--- src/rtl/serial_carry_skip_adder.sv ---
// Nibble-serial WIDTH-bit adder: one 4-bit carry-skip slice reused over NSLICE cycles,
// LSB nibble first, with valid/ready handshakes on operand and result sides.

module carry_skip_4bit (
  input  logic [3:0] a,
  input  logic [3:0] b,
  input  logic       cin,
  output logic [3:0] sum,
  output logic       cout
);
  logic [3:0] p_s;
  logic [3:0] g_s;
  logic       c1_s;
  logic       c2_s;
  logic       c3_s;
  logic       c4_s;

  assign p_s  = a ^ b;
  assign g_s  = a & b;
  assign c1_s = g_s[0] | (p_s[0] & cin);
  assign c2_s = g_s[1] | (p_s[1] & c1_s);
  assign c3_s = g_s[2] | (p_s[2] & c2_s);
  assign c4_s = g_s[3] | (p_s[3] & c3_s);
  assign sum  = p_s ^ {c3_s, c2_s, c1_s, cin};
  // all-propagate nibble forwards cin directly instead of waiting on the ripple
  assign cout = (&p_s) ? cin : c4_s;
endmodule

module serial_carry_skip_adder #(
  parameter int WIDTH = 32
) (
  input  logic             clk,
  input  logic             rst,
  input  logic             in_valid,
  output logic             in_ready,
  input  logic [WIDTH-1:0] a,
  input  logic [WIDTH-1:0] b,
  input  logic             cin,
  output logic             out_valid,
  input  logic             out_ready,
  output logic [WIDTH-1:0] sum,
  output logic             cout,
  output logic             busy
);
  localparam int NSLICE = WIDTH / 4;
  localparam int CNT_W  = (NSLICE > 1) ? $clog2(NSLICE) : 1;
  localparam logic [CNT_W-1:0] CNT_LAST = CNT_W'(NSLICE - 1);

  if ((WIDTH % 4 != 0) || (WIDTH < 8)) begin : g_width_check
    $error("serial_carry_skip_adder: WIDTH must be a multiple of 4 and >= 8");
  end

  typedef enum logic [1:0] {
    IDLE = 2'd0,
    RUN  = 2'd1,
    DONE = 2'd2
  } state_t;

  state_t           state_r;
  state_t           state_nxt_s;
  logic [WIDTH-1:0] a_r;
  logic [WIDTH-1:0] b_r;
  logic [WIDTH-1:0] sum_r;
  logic             carry_r;
  logic             cout_r;
  logic [CNT_W-1:0] cnt_r;
  logic             out_valid_r;
  logic             busy_r;
  logic [3:0]       slice_sum_s;
  logic             slice_cout_s;

  carry_skip_4bit u_slice (
    .a    (a_r[3:0]),
    .b    (b_r[3:0]),
    .cin  (carry_r),
    .sum  (slice_sum_s),
    .cout (slice_cout_s)
  );

  // next-state decode for the IDLE/RUN/DONE sequencer
  always_comb begin
    state_nxt_s = state_r;
    case (state_r)
      IDLE: begin
        if (in_valid) state_nxt_s = RUN;
        else          state_nxt_s = IDLE;
      end
      RUN: begin
        if (cnt_r == CNT_LAST) state_nxt_s = DONE;
        else                   state_nxt_s = RUN;
      end
      DONE: begin
        if (out_ready) state_nxt_s = IDLE;
        else           state_nxt_s = DONE;
      end
      default: state_nxt_s = IDLE;
    endcase
  end

  // state, status flags and nibble datapath
  always_ff @(posedge clk) begin
    if (rst) begin
      state_r     <= IDLE;
      a_r         <= '0;
      b_r         <= '0;
      sum_r       <= '0;
      carry_r     <= 1'b0;
      cout_r      <= 1'b0;
      cnt_r       <= '0;
      out_valid_r <= 1'b0;
      busy_r      <= 1'b0;
    end else begin
      state_r     <= state_nxt_s;
      out_valid_r <= (state_nxt_s == DONE);
      busy_r      <= (state_nxt_s != IDLE);
      case (state_r)
        IDLE: begin
          if (in_valid) begin
            a_r     <= a;
            b_r     <= b;
            carry_r <= cin;
            cnt_r   <= '0;
          end
        end
        RUN: begin
          sum_r   <= {slice_sum_s, sum_r[WIDTH-1:4]};
          a_r     <= {4'b0000, a_r[WIDTH-1:4]};
          b_r     <= {4'b0000, b_r[WIDTH-1:4]};
          carry_r <= slice_cout_s;
          cnt_r   <= cnt_r + CNT_W'(1);
          if (cnt_r == CNT_LAST) cout_r <= slice_cout_s;
        end
        default: begin
        end
      endcase
    end
  end

  // rst gates in_ready so the source never sees a handshake during reset
  assign in_ready  = (state_r == IDLE) && !rst;
  assign out_valid = out_valid_r;
  assign busy      = busy_r;
  assign sum       = sum_r;
  assign cout      = cout_r;
endmodule

--- config.mk ---
export PLATFORM = ihp-sg13g2
export DESIGN_NAME = serial_carry_skip_adder
export DESIGN_NICKNAME = d
export VERILOG_FILES = /design/src/rtl/serial_carry_skip_adder.sv
export SDC_FILE = /design/constraint.sdc
export NUM_CORES = 1
export LEC_CHECK = 0
export BUFFER_PORTS_ARGS = -buffer_cell sg13g2_buf_2
export CAP_MARGIN = 20
export CORE_MARGIN = 30
export CORE_UTILIZATION = 48
export CTS_CLUSTER_SIZE = 7
export DETAILED_ROUTE_END_ITERATION = 6
export PLACE_DENSITY = 0.72
export SYNTH_ARGS = -nofsm -noshare
export SYNTH_HDL_FRONTEND = slang
export SYNTH_HIERARCHICAL = 1
export SYNTH_SLANG_ARGS = --single-unit
--- constraint.sdc ---
create_clock -name clk -period 1.5 [get_ports clk]
set_input_delay 0.15 -clock clk [delete_from_list [all_inputs] [get_ports clk]]
set_output_delay 0.15 -clock clk [all_outputs]
set_load 0.01 [all_outputs]
==> results by group, run 1 <==
Placement
  – RD Place Congestion: 0.5243
  – PortBufs: 104
  – Setup WS pre-CTS: 322.3 ps
  – Hpwl dp: 16270 um
  – Placed cells: 786

Route
  – DR iter-0 viols: 228
  – Metal2 wire length: 11180 um
  – Via-to-Cell Ratio: 5.637
  – DR WL Metal3: 8523 um
  – Final ANT Viol Nets: 0
  – Vias: 4572
  – Metal4 Routed Length: 556 um
  – DR top layer: Metal4
  – DR pass1 iterations: 4
  – Post-route DRC violation count: 0
  – Drt wl/cell: 24.98 um
  – Drt total wl: 20260 um

Timing
  – Pins over their fanout limit: 1
  – Tcrit/Tclk final: 0.7907
  – RSZ-0062 raised after global routing: false
  – Final worst setup slack: 313.9 ps
  – Final setup viols: 0
  – Final hold vios: 0
  – Worst Skew: 4.965 ps
  – Max Fclk: 843.1 MHz
  – Worst-Margin Slew: 365.9 ps
  – Setup tns final: 0 ps
  – Final Max Slew Viols: 0
  – Min Hold Slack: 37.77 ps
  – Rel. slew slack: 0.8541
  – Tmin final: 1186 ps

Clock tree
  – CTS tree: built
  – Post-CTS Hold Fix Bufs: 0
  – Clock-pin transition on the worst setup and hold timing paths: 30 ps
  – Clock Latency Late Sink: 300 ps
  – Sink Count: 104
  – H-tree Lvls: 4
  – Root buf cell: buf_8
  – Setup bufs post-CTS: 0
  – Clock Path Buffers: 2
  – Gates resized, CTS repair: 0
  – Cts bufs inserted: 17

Floorplanning
  – Tapcell count: 0
  – Initial Util: 0.4829
  – Chip height: 200.2 um
  – # rows: 37
  – Core area: 0.01954 mm2
  – Die W: 200.2 um
  – Die area: 0.04007 mm2
  – Io pins: 105

Pwr
  – Max IR drop VDD: 11.94 mV
  – Power per cell area: 584.1 mW/mm2
  – Reg power frac: 0.576
  – Switching part of the total power: 0.1660
  – Int Pwr: 5.787 mW
  – Sw power: 1.152 mW
  – Clock network power share: 0.349
  – Comb pwr share: 0.076
  – Leakage power: 540.4 nW

Critical path
  – Crit-path max FO: 8
  – Register-to-register setup slack: 310 ps
  – CP Capture Type: register
  – RR Startpoint: state_r[1]
  – Worst setup endpoint: b_r[5]
  – Worst r2r dst: b_r[5]
  – Setup crit start kind: register
  – WP data required: 1650 ps
  – Crit path arrival time: 1340 ps
  – R2R depth: 6
  – Crit path from: state_r[1]
  – WS Path Type: register to register

Final layout
  – Layout Area Growth over Synthesis: 25.97%
  – Antenna Cells: 0
  – Post-layout util: 0.6082
  – Final non-filler cell total: 811
  – Final #Nets: 874
  – Share of cells above drive strength 1: 0.1652
  – Fillcell total: 1045

Synth
  – Register bit total from synthesis: 104
  – Synth unique cells: 25
  – Yosys synthesis warning count: 4
  – Post-Syn Instances: 550
  – Register area share after synthesis: 0.5401
  – Netlist Area Pre-Place: 0.009433 mm2
  – Syn Area/Cell: 17.15 um2

GRT
  – Initial antenna violation count: 0
  – Largest net degree at the start of global routing: 17
  – GRT Overall Usage: 0.06785
  – Vias in the first global route: 4628
  – First-pass GRT wire length: 30920 um
  – GR Overflow Total: 0

Outcome
  – Failing checks: max-fanout violations
  – Status: finished, violations left

Min path
  – Hold Path Class: input port to register

Job
  – Max-Cap Viols: 0
-- registers in the layout, indices dropped and copies added, names as in the netlist --
name and count:
sum 32, cnt_r 3, state_r 2, cout 1, busy 1, a_r 32
carry_r 1, b_r 32
-- power by group through the flow --
stage               Clock, mW  Sequential (mW)  Combinational [mW]
finish                   2.42             3.99               0.526
global route             2.55             4.00               0.585
CTS                      2.47             3.99               0.522
detailed placement          0             4.03               0.518
global placement            0             4.02               0.502
floorplan                   0             4.01               0.380
-- how the worst min path moves through the flow --
stage,from,end,slack [ps],cells after the start
after floorplan,a[28],a_r[28],260,2
final,b[28],b_r[28],40,3
after global routing,a[31],a_r[31],30,3
after CTS,b[28],b_r[28],30,3
after global placement,sum[3],sum[3],290,2
after detailed placement,a_r[16],a_r[12],290,2
-- final cells by class --
cell class / instances / area [um2] / area share
Sequential cell: 104 / 5095 / 0.4288
Multi-Input combinational cell: 387 / 3651 / 0.3072
Timing Repair Buffer: 188 / 1571 / 0.1322
Tie cell: 104 / 754.8 / 0.06352
Clock buffer: 17 / 749.3 / 0.06306
Clock inverter: 8 / 43.55 / 0.003665
Inverter: 3 / 18.14 / 0.001527
-- worst max-delay path, cell delays in order (launching register included) --
cell and delay (ps):
dfrbpq_1 230, nor2b_2 150, buf_2 180, buf_2 120, buf_2 110, a221oi_1 90, nor3_1 150
-- cells in the mapped netlist --
cell type / n / area share
or3_1: 1 / 0.0013
nor2_1: 68 / 0.052
nor2b_2: 1 / 0.0013
a21oi_1: 40 / 0.038
o21ai_1: 7 / 0.0067
nand4_1: 2 / 0.0023
nand3b_1: 1 / 0.0013
a22oi_1: 9 / 0.010
nand2_1: 70 / 0.054
nor3_1: 59 / 0.057
a21oi_2: 1 / 0.0015
buf_4: 3 / 0.0046
tiehi: 1 / 0.00077
buf_8: 12 / 0.030
nand3_1: 1 / 0.00096
xnor2_1: 8 / 0.012
inv_2: 1 / 0.00077
buf_2: 25 / 0.024
buf_1: 15 / 0.012
dfrbpq_1: 104 / 0.54
or2_1: 1 / 0.00096
nand2b_1: 2 / 0.0019
nor2b_1: 59 / 0.057
inv_1: 2 / 0.0012
a221oi_1: 57 / 0.088
-- per-stage QoR --
| stage | total power [mW] | area, um2 |
|---|---|---|
| finish | 6.940 | 11880 |
| global route | 7.141 | 11880 |
| CTS | 6.991 | 11880 |
| detailed placement | 4.546 | 11090 |
| global placement | 4.526 | 11090 |
| floorplan | 4.390 | 10180 |
-- routing by layer --
metal	vias to the layer above	global-route usage
Metal5	-	0
Metal4	0	0.002342
Metal3	101	0.1010
Metal2	2045	0.1766
Metal1	2426	-
-- layout by cell type (no fill, tap or decap) --
master    Yosys  layout
buf_2        25     114
dfrbpq_1    104     104
tiehi         1     104
buf_1        15      74
nand2_1      70      70
nor2_1       68      68
nor3_1       59      59
nor2b_1      59      59
a221oi_1     57      57
a21oi_1      40      40
buf_16        0      16
inv_1         2      10
a22oi_1       9       9
xnor2_1       8       8
o21ai_1       7       7
nand2b_1      2       2
nand4_1       2       2
inv_2         1       1
nor2b_2       1       1
nand3b_1      1       1
or3_1         1       1
nand3_1       1       1
buf_8        12       1
a21oi_2       1       1
or2_1         1       1
-- kinds of logic (layout without fill, tap and decap cells) --
logic type	count (synthesis)	count (layout)	synth area share
compound gates	114	114	0.1448
simple gates	265	265	0.2299
buf+inv	58	216	0.07213
other cells	1	104	0.0007694
xor+xnor	8	8	0.01231
flops	104	104	0.5401
(Power assumes the default switching activity.)
==> run 2, diff against run 1 <==
PLACE_DENSITY = 0.75   (was 0.72)
clock period = 0.95 ns   (was 1.5 ns; I/O delays follow)
==> run 2 against run 1 <==
The run ends with max-fanout violations, negative setup slack unresolved. Wire length is 5.7% higher. Cell count is 4.8% higher. Via count is 5.2% higher. Maximum frequency is 16% higher. Critical path depth is 1 higher. Non-clock buffer count is 39 higher. Register-to-register slack worse by 390 ps. Utilization is 7.1 points higher. Setup slack worse by 390 ps. Global-route usage is 0.22 points higher. Critical endpoint is now a_r[28]. Largest power group unchanged. Highest routed layer unchanged.
==> results by group, run 2 (synthesis gave the netlist of run 1 again) <==
GRT
  – GR Overflow Total: 0 (unchanged)
  – GRT Overall Usage: 0.07006 (+0.002208)
  – Vias in the first global route: 4667 (+0.84%)
  – Initial antenna violation count: 0 (unchanged)
  – First-pass GRT wire length: 31960 um (+3.4%)
  – Largest net degree at the start of global routing: 17 (unchanged)

Critical path
  – R2R depth: 7 (+1)
  – Worst r2r dst: a_r[28]
  – Crit-path cells: buf_8 -> buf_16 -> buf_16 -> o21ai_1 -> buf_4 -> a22oi_1 -> nor2_1
  – CP Buf/Inv Count: 4 (+1)
  – Critical Path Max Stage Delay: 210 ps (-20 ps)
  – WP data required: 1110 ps (-540 ps)
  – WS Path Type: register to register
  – Crit-path slowest cell: dfrbpq_2
  – Crit path from: state_r[0]
  – CP Capture Type: register
  – Crit path arrival time: 1190 ps (-150 ps)
  – Register-to-register setup slack: -80 ps (-390 ps)
  – Setup crit start kind: register
  – Family with the most delay on the worst path: buffers and inverters
  – RR Startpoint: state_r[0]
  – Crit-path max FO: 8 (unchanged)
  – Most frequent CP cell: buf_16

Floorplanning
  – # rows: 37 (unchanged)
  – Io pins: 105 (unchanged)
  – Core area: 0.01954 mm2 (unchanged)
  – Initial Util: 0.4829 (unchanged)
  – Chip height: 200.2 um (unchanged)
  – Die W: 200.2 um (unchanged)
  – Tapcell count: 0 (unchanged)
  – Die area: 0.04007 mm2 (unchanged)

Clock tree
  – Root buf cell: buf_8
  – Clock Latency Late Sink: 290 ps (about the same)
  – Clock-pin transition on the worst setup and hold timing paths: 30 ps (about the same)
  – CTS tree: built
  – Sink Count: 104 (unchanged)
  – Cts bufs inserted: 17 (unchanged)
  – H-tree Lvls: 4 (unchanged)
  – Clock Path Buffers: 2 (unchanged)

Final layout
  – Post-layout util: 0.6795 (+0.07124)
  – Antenna Cells: 0 (unchanged)
  – Highest-count cells in the layout ignoring fill and taps: buf_2, tiehi, dfrbpq_1
  – Final #Nets: 913 (+4.5%)
  – Commonest non-fill, non-tap cell in the layout: buf_2
  – Final Cell Area: 0.01327 mm2 (+12%)
  – Share of cells above drive strength 1: 0.2635 (+0.09830)
  – Layout Area Growth over Synthesis: 40.72%
  – Fillcell total: 913 (-13%)

Placement
  – PortBufs: 104 (unchanged)
  – Placed cell area: 0.01152 mm2 (+3.8%)
  – Hpwl dp: 16580 um (+1.9%)
  – RD Place Congestion: 0.5232 (-0.21%)
  – Setup WS pre-CTS: -142.0 ps (-464.3 ps)

Pwr
  – Int Pwr: 9.388 mW (+62%)
  – Max IR drop VDD: 16.45 mV (+38%)
  – Switching part of the total power: 0.1659 (-0.0001834)
  – Power, Total: 11.25 mW (+62%)
  – Sw power: 1.867 mW (+62%)
  – Comb pwr share: 0.101 (+0.025)
  – Clock network power share: 0.337 (-0.012)
  – Leakage power: 496.0 nW (-8.2%)
  – Reg power frac: 0.562 (-0.014)
  – Power per cell area: 847.9 mW/mm2 (+45%)

Timing
  – Final worst setup slack: -76.11 ps (-390.1 ps)
  – Worst-Margin Slew: 182.9 ps (-183.0 ps)
  – Pins over their fanout limit: 1 (unchanged)
  – Max Fclk: 974.6 MHz (+16%)
  – Rel. slew slack: 0.9271 (+0.07299)
  – Worst Skew: 5.908 ps (+0.9433 ps)
  – Final hold vios: 0 (unchanged)
  – Final setup viols: 18 (+18)
  – Final Max Slew Viols: 0 (unchanged)
  – Tcrit/Tclk final: 1.080 (+0.2894)
  – Setup tns final: -649.5 ps (-649.5 ps)
  – RSZ-0062 raised after global routing: true
  – Tmin final: 1026 ps (-159.9 ps)

Route
  – DR pass1 iterations: 5 (+1)
  – Drt total wl: 21410 um (+5.7%)
  – Final ANT Viol Nets: 0 (unchanged)
  – DR iter-0 viols: 402 (+76%)
  – Via-to-Cell Ratio: 5.659 (+0.38%)
  – Post-route DRC violation count: 0 (unchanged)
  – Vias: 4810 (+5.2%)
  – Metal2 wire length: 12110 um (+8.3%)
  – Drt wl/cell: 25.19 um (+0.83%)
  – DR WL Metal3: 8459 um (-0.75%)
  – Metal4 Routed Length: 838 um (+51%)

Min path
  – Hold_sp: a[21]
  – Hold Path Class: input port to register
  – Worst Hold End: a_r[21]
  – Hold-critical path depth: 3 (unchanged)

Outcome
  – Status: finished, violations left
  – Failing checks: max-fanout violations, negative setup slack

Job
  – Max-Cap Viols: 0 (unchanged)
[run 2: cell count changes in the layout (fill, tap and decap cells not counted), sizes merged]
cell         before  now
buf             205  236
dlygate4sd3       0    8
[run 2: layout make-up]
| type | count | area (um2) | area share |
|---|---|---|---|
| Timing Repair Buffer | 227 | 2823 | 0.2127 |
| Inverter | 3 | 21.77 | 0.001640 |
| Clock inverter | 8 | 43.55 | 0.003280 |
| Multi-Input combinational cell | 387 | 3776 | 0.2844 |
| Tie cell | 104 | 754.8 | 0.05686 |
| Clock buffer | 17 | 749.3 | 0.05645 |
| Sequential cell | 104 | 5106 | 0.3846 |
[run 2: metal layers]
metal / global-route usage / part of all wire / vias up
Metal5: 0 / 0 / -
Metal1: - / - / 2509
Metal4: 0.001227 / 0.039 / 0
Metal3: 0.09990 / 0.40 / 178
Metal2: 0.1892 / 0.57 / 2123
[run 2: stage by stage]
stage | instances | hold WS [ps]
floorplan | 653 | 209.3
global placement | 798 | 275.7
CTS | 840 | 6.621
global route | 850 | 8.497
detailed placement | 799 | 281.8
finish | 850 | 29.88
[run 2: worst max path at each step]
stage               cells past startpoint       to
CTS                                     6     cout
global route                            7  a_r[28]
global placement                        6  carry_r
finish                                  7  a_r[28]
detailed placement                      7  a_r[23]
floorplan                               7  sum[31]
[run 2: worst register-to-register path: stages, from the launching register on]
cell,delay [ps]
dfrbpq_2,210
buf_8,90
buf_16,70
buf_16,80
o21ai_1,130
buf_4,160
a22oi_1,80
nor2_1,80
[run 2: power groups by stage]
stage               registers (mW)  logic [mW]  clock network [mW]
global route                  6.33        1.24                4.02
floorplan                     6.33       0.601                   0
detailed placement            6.36       0.904                   0
CTS                           6.31       0.963                3.87
global placement              6.35       0.878                   0
finish                        6.32        1.14                3.80
[run 2: what timing repair did]
item	4_1_cts	5_1_grt
resized for setup	22	84
setup buffers	8	11
hold buffers	8	0
hold endpoints to repair	8	0
gates cloned	0	0
endpoints found under the setup margin	31	94
pin swaps	9	43
==> run 3, diff against run 2 <==
CORE_UTILIZATION = 40   (was 48)
PLACE_DENSITY = default   (was 0.75)
==> run 3 against run 2 <==
The flow still finishes with violations (max-fanout violations, negative setup slack). Wire length hardly changed. Flip-flop and latch count did not move. Power decreased by 0.44%. Clock skew is 3.3 ps lower. Setup slack gained 24 ps. Largest cell class unchanged. Design area shrank 0.93%. Sequential power about the same. First-iteration DRC count shrank 24%. Maximum frequency grew 2.4%. Worst hold slack got worse by 7.6 ps.
==> results by group, run 3 (synthesis gave the netlist of run 1 again) <==
Floorplanning
  – Chip height: 213.6 um (+6.7%)
  – Io pins: 105 (unchanged)
  – Tapcell count: 0 (unchanged)
  – Initial Util: 0.4074 (-0.07542)
  – Core area: 0.02315 mm2 (+19%)
  – # rows: 40 (+8.1%)
  – Die W: 213.6 um (+6.7%)
  – Die area: 0.04561 mm2 (+14%)

Pwr
  – Max IR drop VDD: 19.76 mV (+20%)
  – Power per cell area: 852.1 mW/mm2 (+0.50%)
  – Reg power frac: 0.563 (about the same)
  – Clock network power share: 0.342 (+0.005)
  – Leakage power: 715.4 nW (+44%)
  – Int Pwr: 9.338 mW (-0.53%)
  – Switching part of the total power: 0.1666 (+0.0007892)
  – Sw power: 1.867 mW (about the same)
  – Comb pwr share: 0.095 (-0.006)

Timing
  – Final hold vios: 0 (unchanged)
  – Setup tns final: -115.9 ps (+533.6 ps)
  – Final setup viols: 5 (-13)
  – RSZ-0062 raised after global routing: true
  – Tmin final: 1002 ps (-23.71 ps)
  – Tcrit/Tclk final: 1.055 (-0.02496)
  – Final Max Slew Viols: 0 (unchanged)
  – Worst Skew: 2.577 ps (-3.331 ps)
  – Rel. slew slack: 0.9263 (about the same)
  – Worst-Margin Slew: 184.7 ps (+1.783 ps)
  – Final worst setup slack: -52.40 ps (+23.71 ps)
  – Max Fclk: 997.6 MHz (+2.4%)
  – Pins over their fanout limit: 1 (unchanged)

Clock tree
  – CTS tree: built
  – Cts bufs inserted: 17 (unchanged)
  – H-tree Lvls: 4 (unchanged)
  – Clock-pin transition on the worst setup and hold timing paths: 30 ps (about the same)
  – Root buf cell: buf_8
  – Clock Latency Late Sink: 300 ps (about the same)
  – Clock Path Buffers: 2 (unchanged)
  – Sink Count: 104 (unchanged)

Critical path
  – CP Buf/Inv Count: 1 (-3)
  – Crit-path max FO: 4 (-4)
  – Crit-path cells: o21ai_1 -> a21oi_2 -> o21ai_1 -> o21ai_1 -> buf_1 -> nor2_2 -> nor3_2
  – CP Capture Type: register
  – Crit path from: carry_r
  – RR Startpoint: carry_r
  – WS Path Type: register to register
  – Most frequent CP cell: o21ai_1
  – Setup crit start kind: register
  – Crit path arrival time: 1180 ps (about the same)
  – Crit-path slowest cell: dfrbpq_2
  – WP data required: 1130 ps (+20 ps)
  – Critical Path Max Stage Delay: 190 ps (-20 ps)
  – Family with the most delay on the worst path: compound AO/OA/AOI/OAI gates

GRT
  – First-pass GRT wire length: 32480 um (+1.6%)
  – GRT Overall Usage: 0.06257 (-0.007484)
  – GR Overflow Total: 0 (unchanged)
  – Vias in the first global route: 4848 (+3.9%)
  – Initial antenna violation count: 0 (unchanged)
  – Largest net degree at the start of global routing: 17 (unchanged)
  – GR Metal3 Demand/Resource: 0.09874 (-0.001152)
  – Busiest grt layer: Metal2
  – Global-route track usage on Metal4: 0.0004816 (-0.0007451)
  – GR Layer Usage Metal2: 0.1573 (-0.03196)

Final layout
  – Final #Nets: 919 (+0.66%)
  – Antenna Cells: 0 (unchanged)
  – Layout Area Growth over Synthesis: 39.41%
  – Share of cells above drive strength 1: 0.2442 (-0.01937)
  – Commonest non-fill, non-tap cell in the layout: buf_2
  – Highest-count cells in the layout ignoring fill and taps: buf_2, tiehi, dfrbpq_1
  – Post-layout util: 0.5680 (-0.1115)
  – Final non-filler cell total: 856 (+0.71%)

Min path
  – Hold Path Class: input port to register
  – Hold_sp: b[6]

Placement
  – PortBufs: 104 (unchanged)
  – RD Place Congestion: 0.5237 (about the same)
  – Setup WS pre-CTS: -73.17 ps (+68.83 ps)
  – Hpwl dp: 16630 um (+0.26%)
  – Placed cells: 806 (+0.88%)

Route
  – DR pass1 iterations: 5 (unchanged)
  – Via-to-Cell Ratio: 5.415 (-4.3%)
  – Drt wl/cell: 25.01 um (-0.73%)
  – Drt total wl: 21410 um (about the same)
  – Vias: 4635 (-3.6%)
  – DR iter-0 viols: 306 (-24%)
  – Post-route DRC violation count: 0 (unchanged)
  – Final ANT Viol Nets: 0 (unchanged)

Outcome
  – Failing checks: max-fanout violations, negative setup slack
  – Status: finished, violations left

Job
  – Max-Cap Viols: 0 (unchanged)
## run 3: tightest hold or removal path, stage by stage
cell and delay (ps):
buf_2 60, a221oi_1 90, nor3_1 40
## run 3: power by group through the flow
stage	combinational, mW	clock (mW)	sequential, mW
final	1.07	3.83	6.31
after detailed placement	0.895	0	6.36
after global routing	1.17	4.08	6.33
after floorplan	0.601	0	6.33
after global placement	0.875	0	6.35
after CTS	0.947	3.92	6.31
## run 3: cell type report
type	count	area, um2
multi-input combinational	387	3705
fill	1273	10000
sequential	104	5106
clock buffer	17	749.3
clock inverter	8	43.55
timing repair buffer	233	2771
inverter	3	21.77
tie	104	754.8
## run 3: routing by layer
metal / vias up / wire [um]
Metal5: - / 0
Metal3: 91 / 9067
Metal4: 0 / 664
Metal1: 2523 / -
Metal2: 2021 / 11670
## run 3: timing repair
item                       CTS  global route
setup buffers                6            11
hold buffers                 8             0
hold endpoints to repair     8             0
gates resized for setup     21            60
setup endpoints to repair   65            76
pin swaps                    5            37
## run 3: final timing paths
path / end / slack, ps / depth (start not counted)
worst min register to register: sum[1] / 300 / 2
worst max register to register: carry_r / -50 / 7
worst min-delay path: b_r[6] / 20 / 3
worst max-delay path: carry_r / -50 / 7
## run 3: metrics by stage
step                      hold WS (ps)  cell area (um2)  total power, mW
final                            22.27            13150            11.21
after CTS                       0.9042            12600            11.17
after global routing             8.760            13150            11.59
after floorplan                  209.3            10180            6.932
after global placement           277.9            11540            7.229
after detailed placement         282.7            11540            7.253
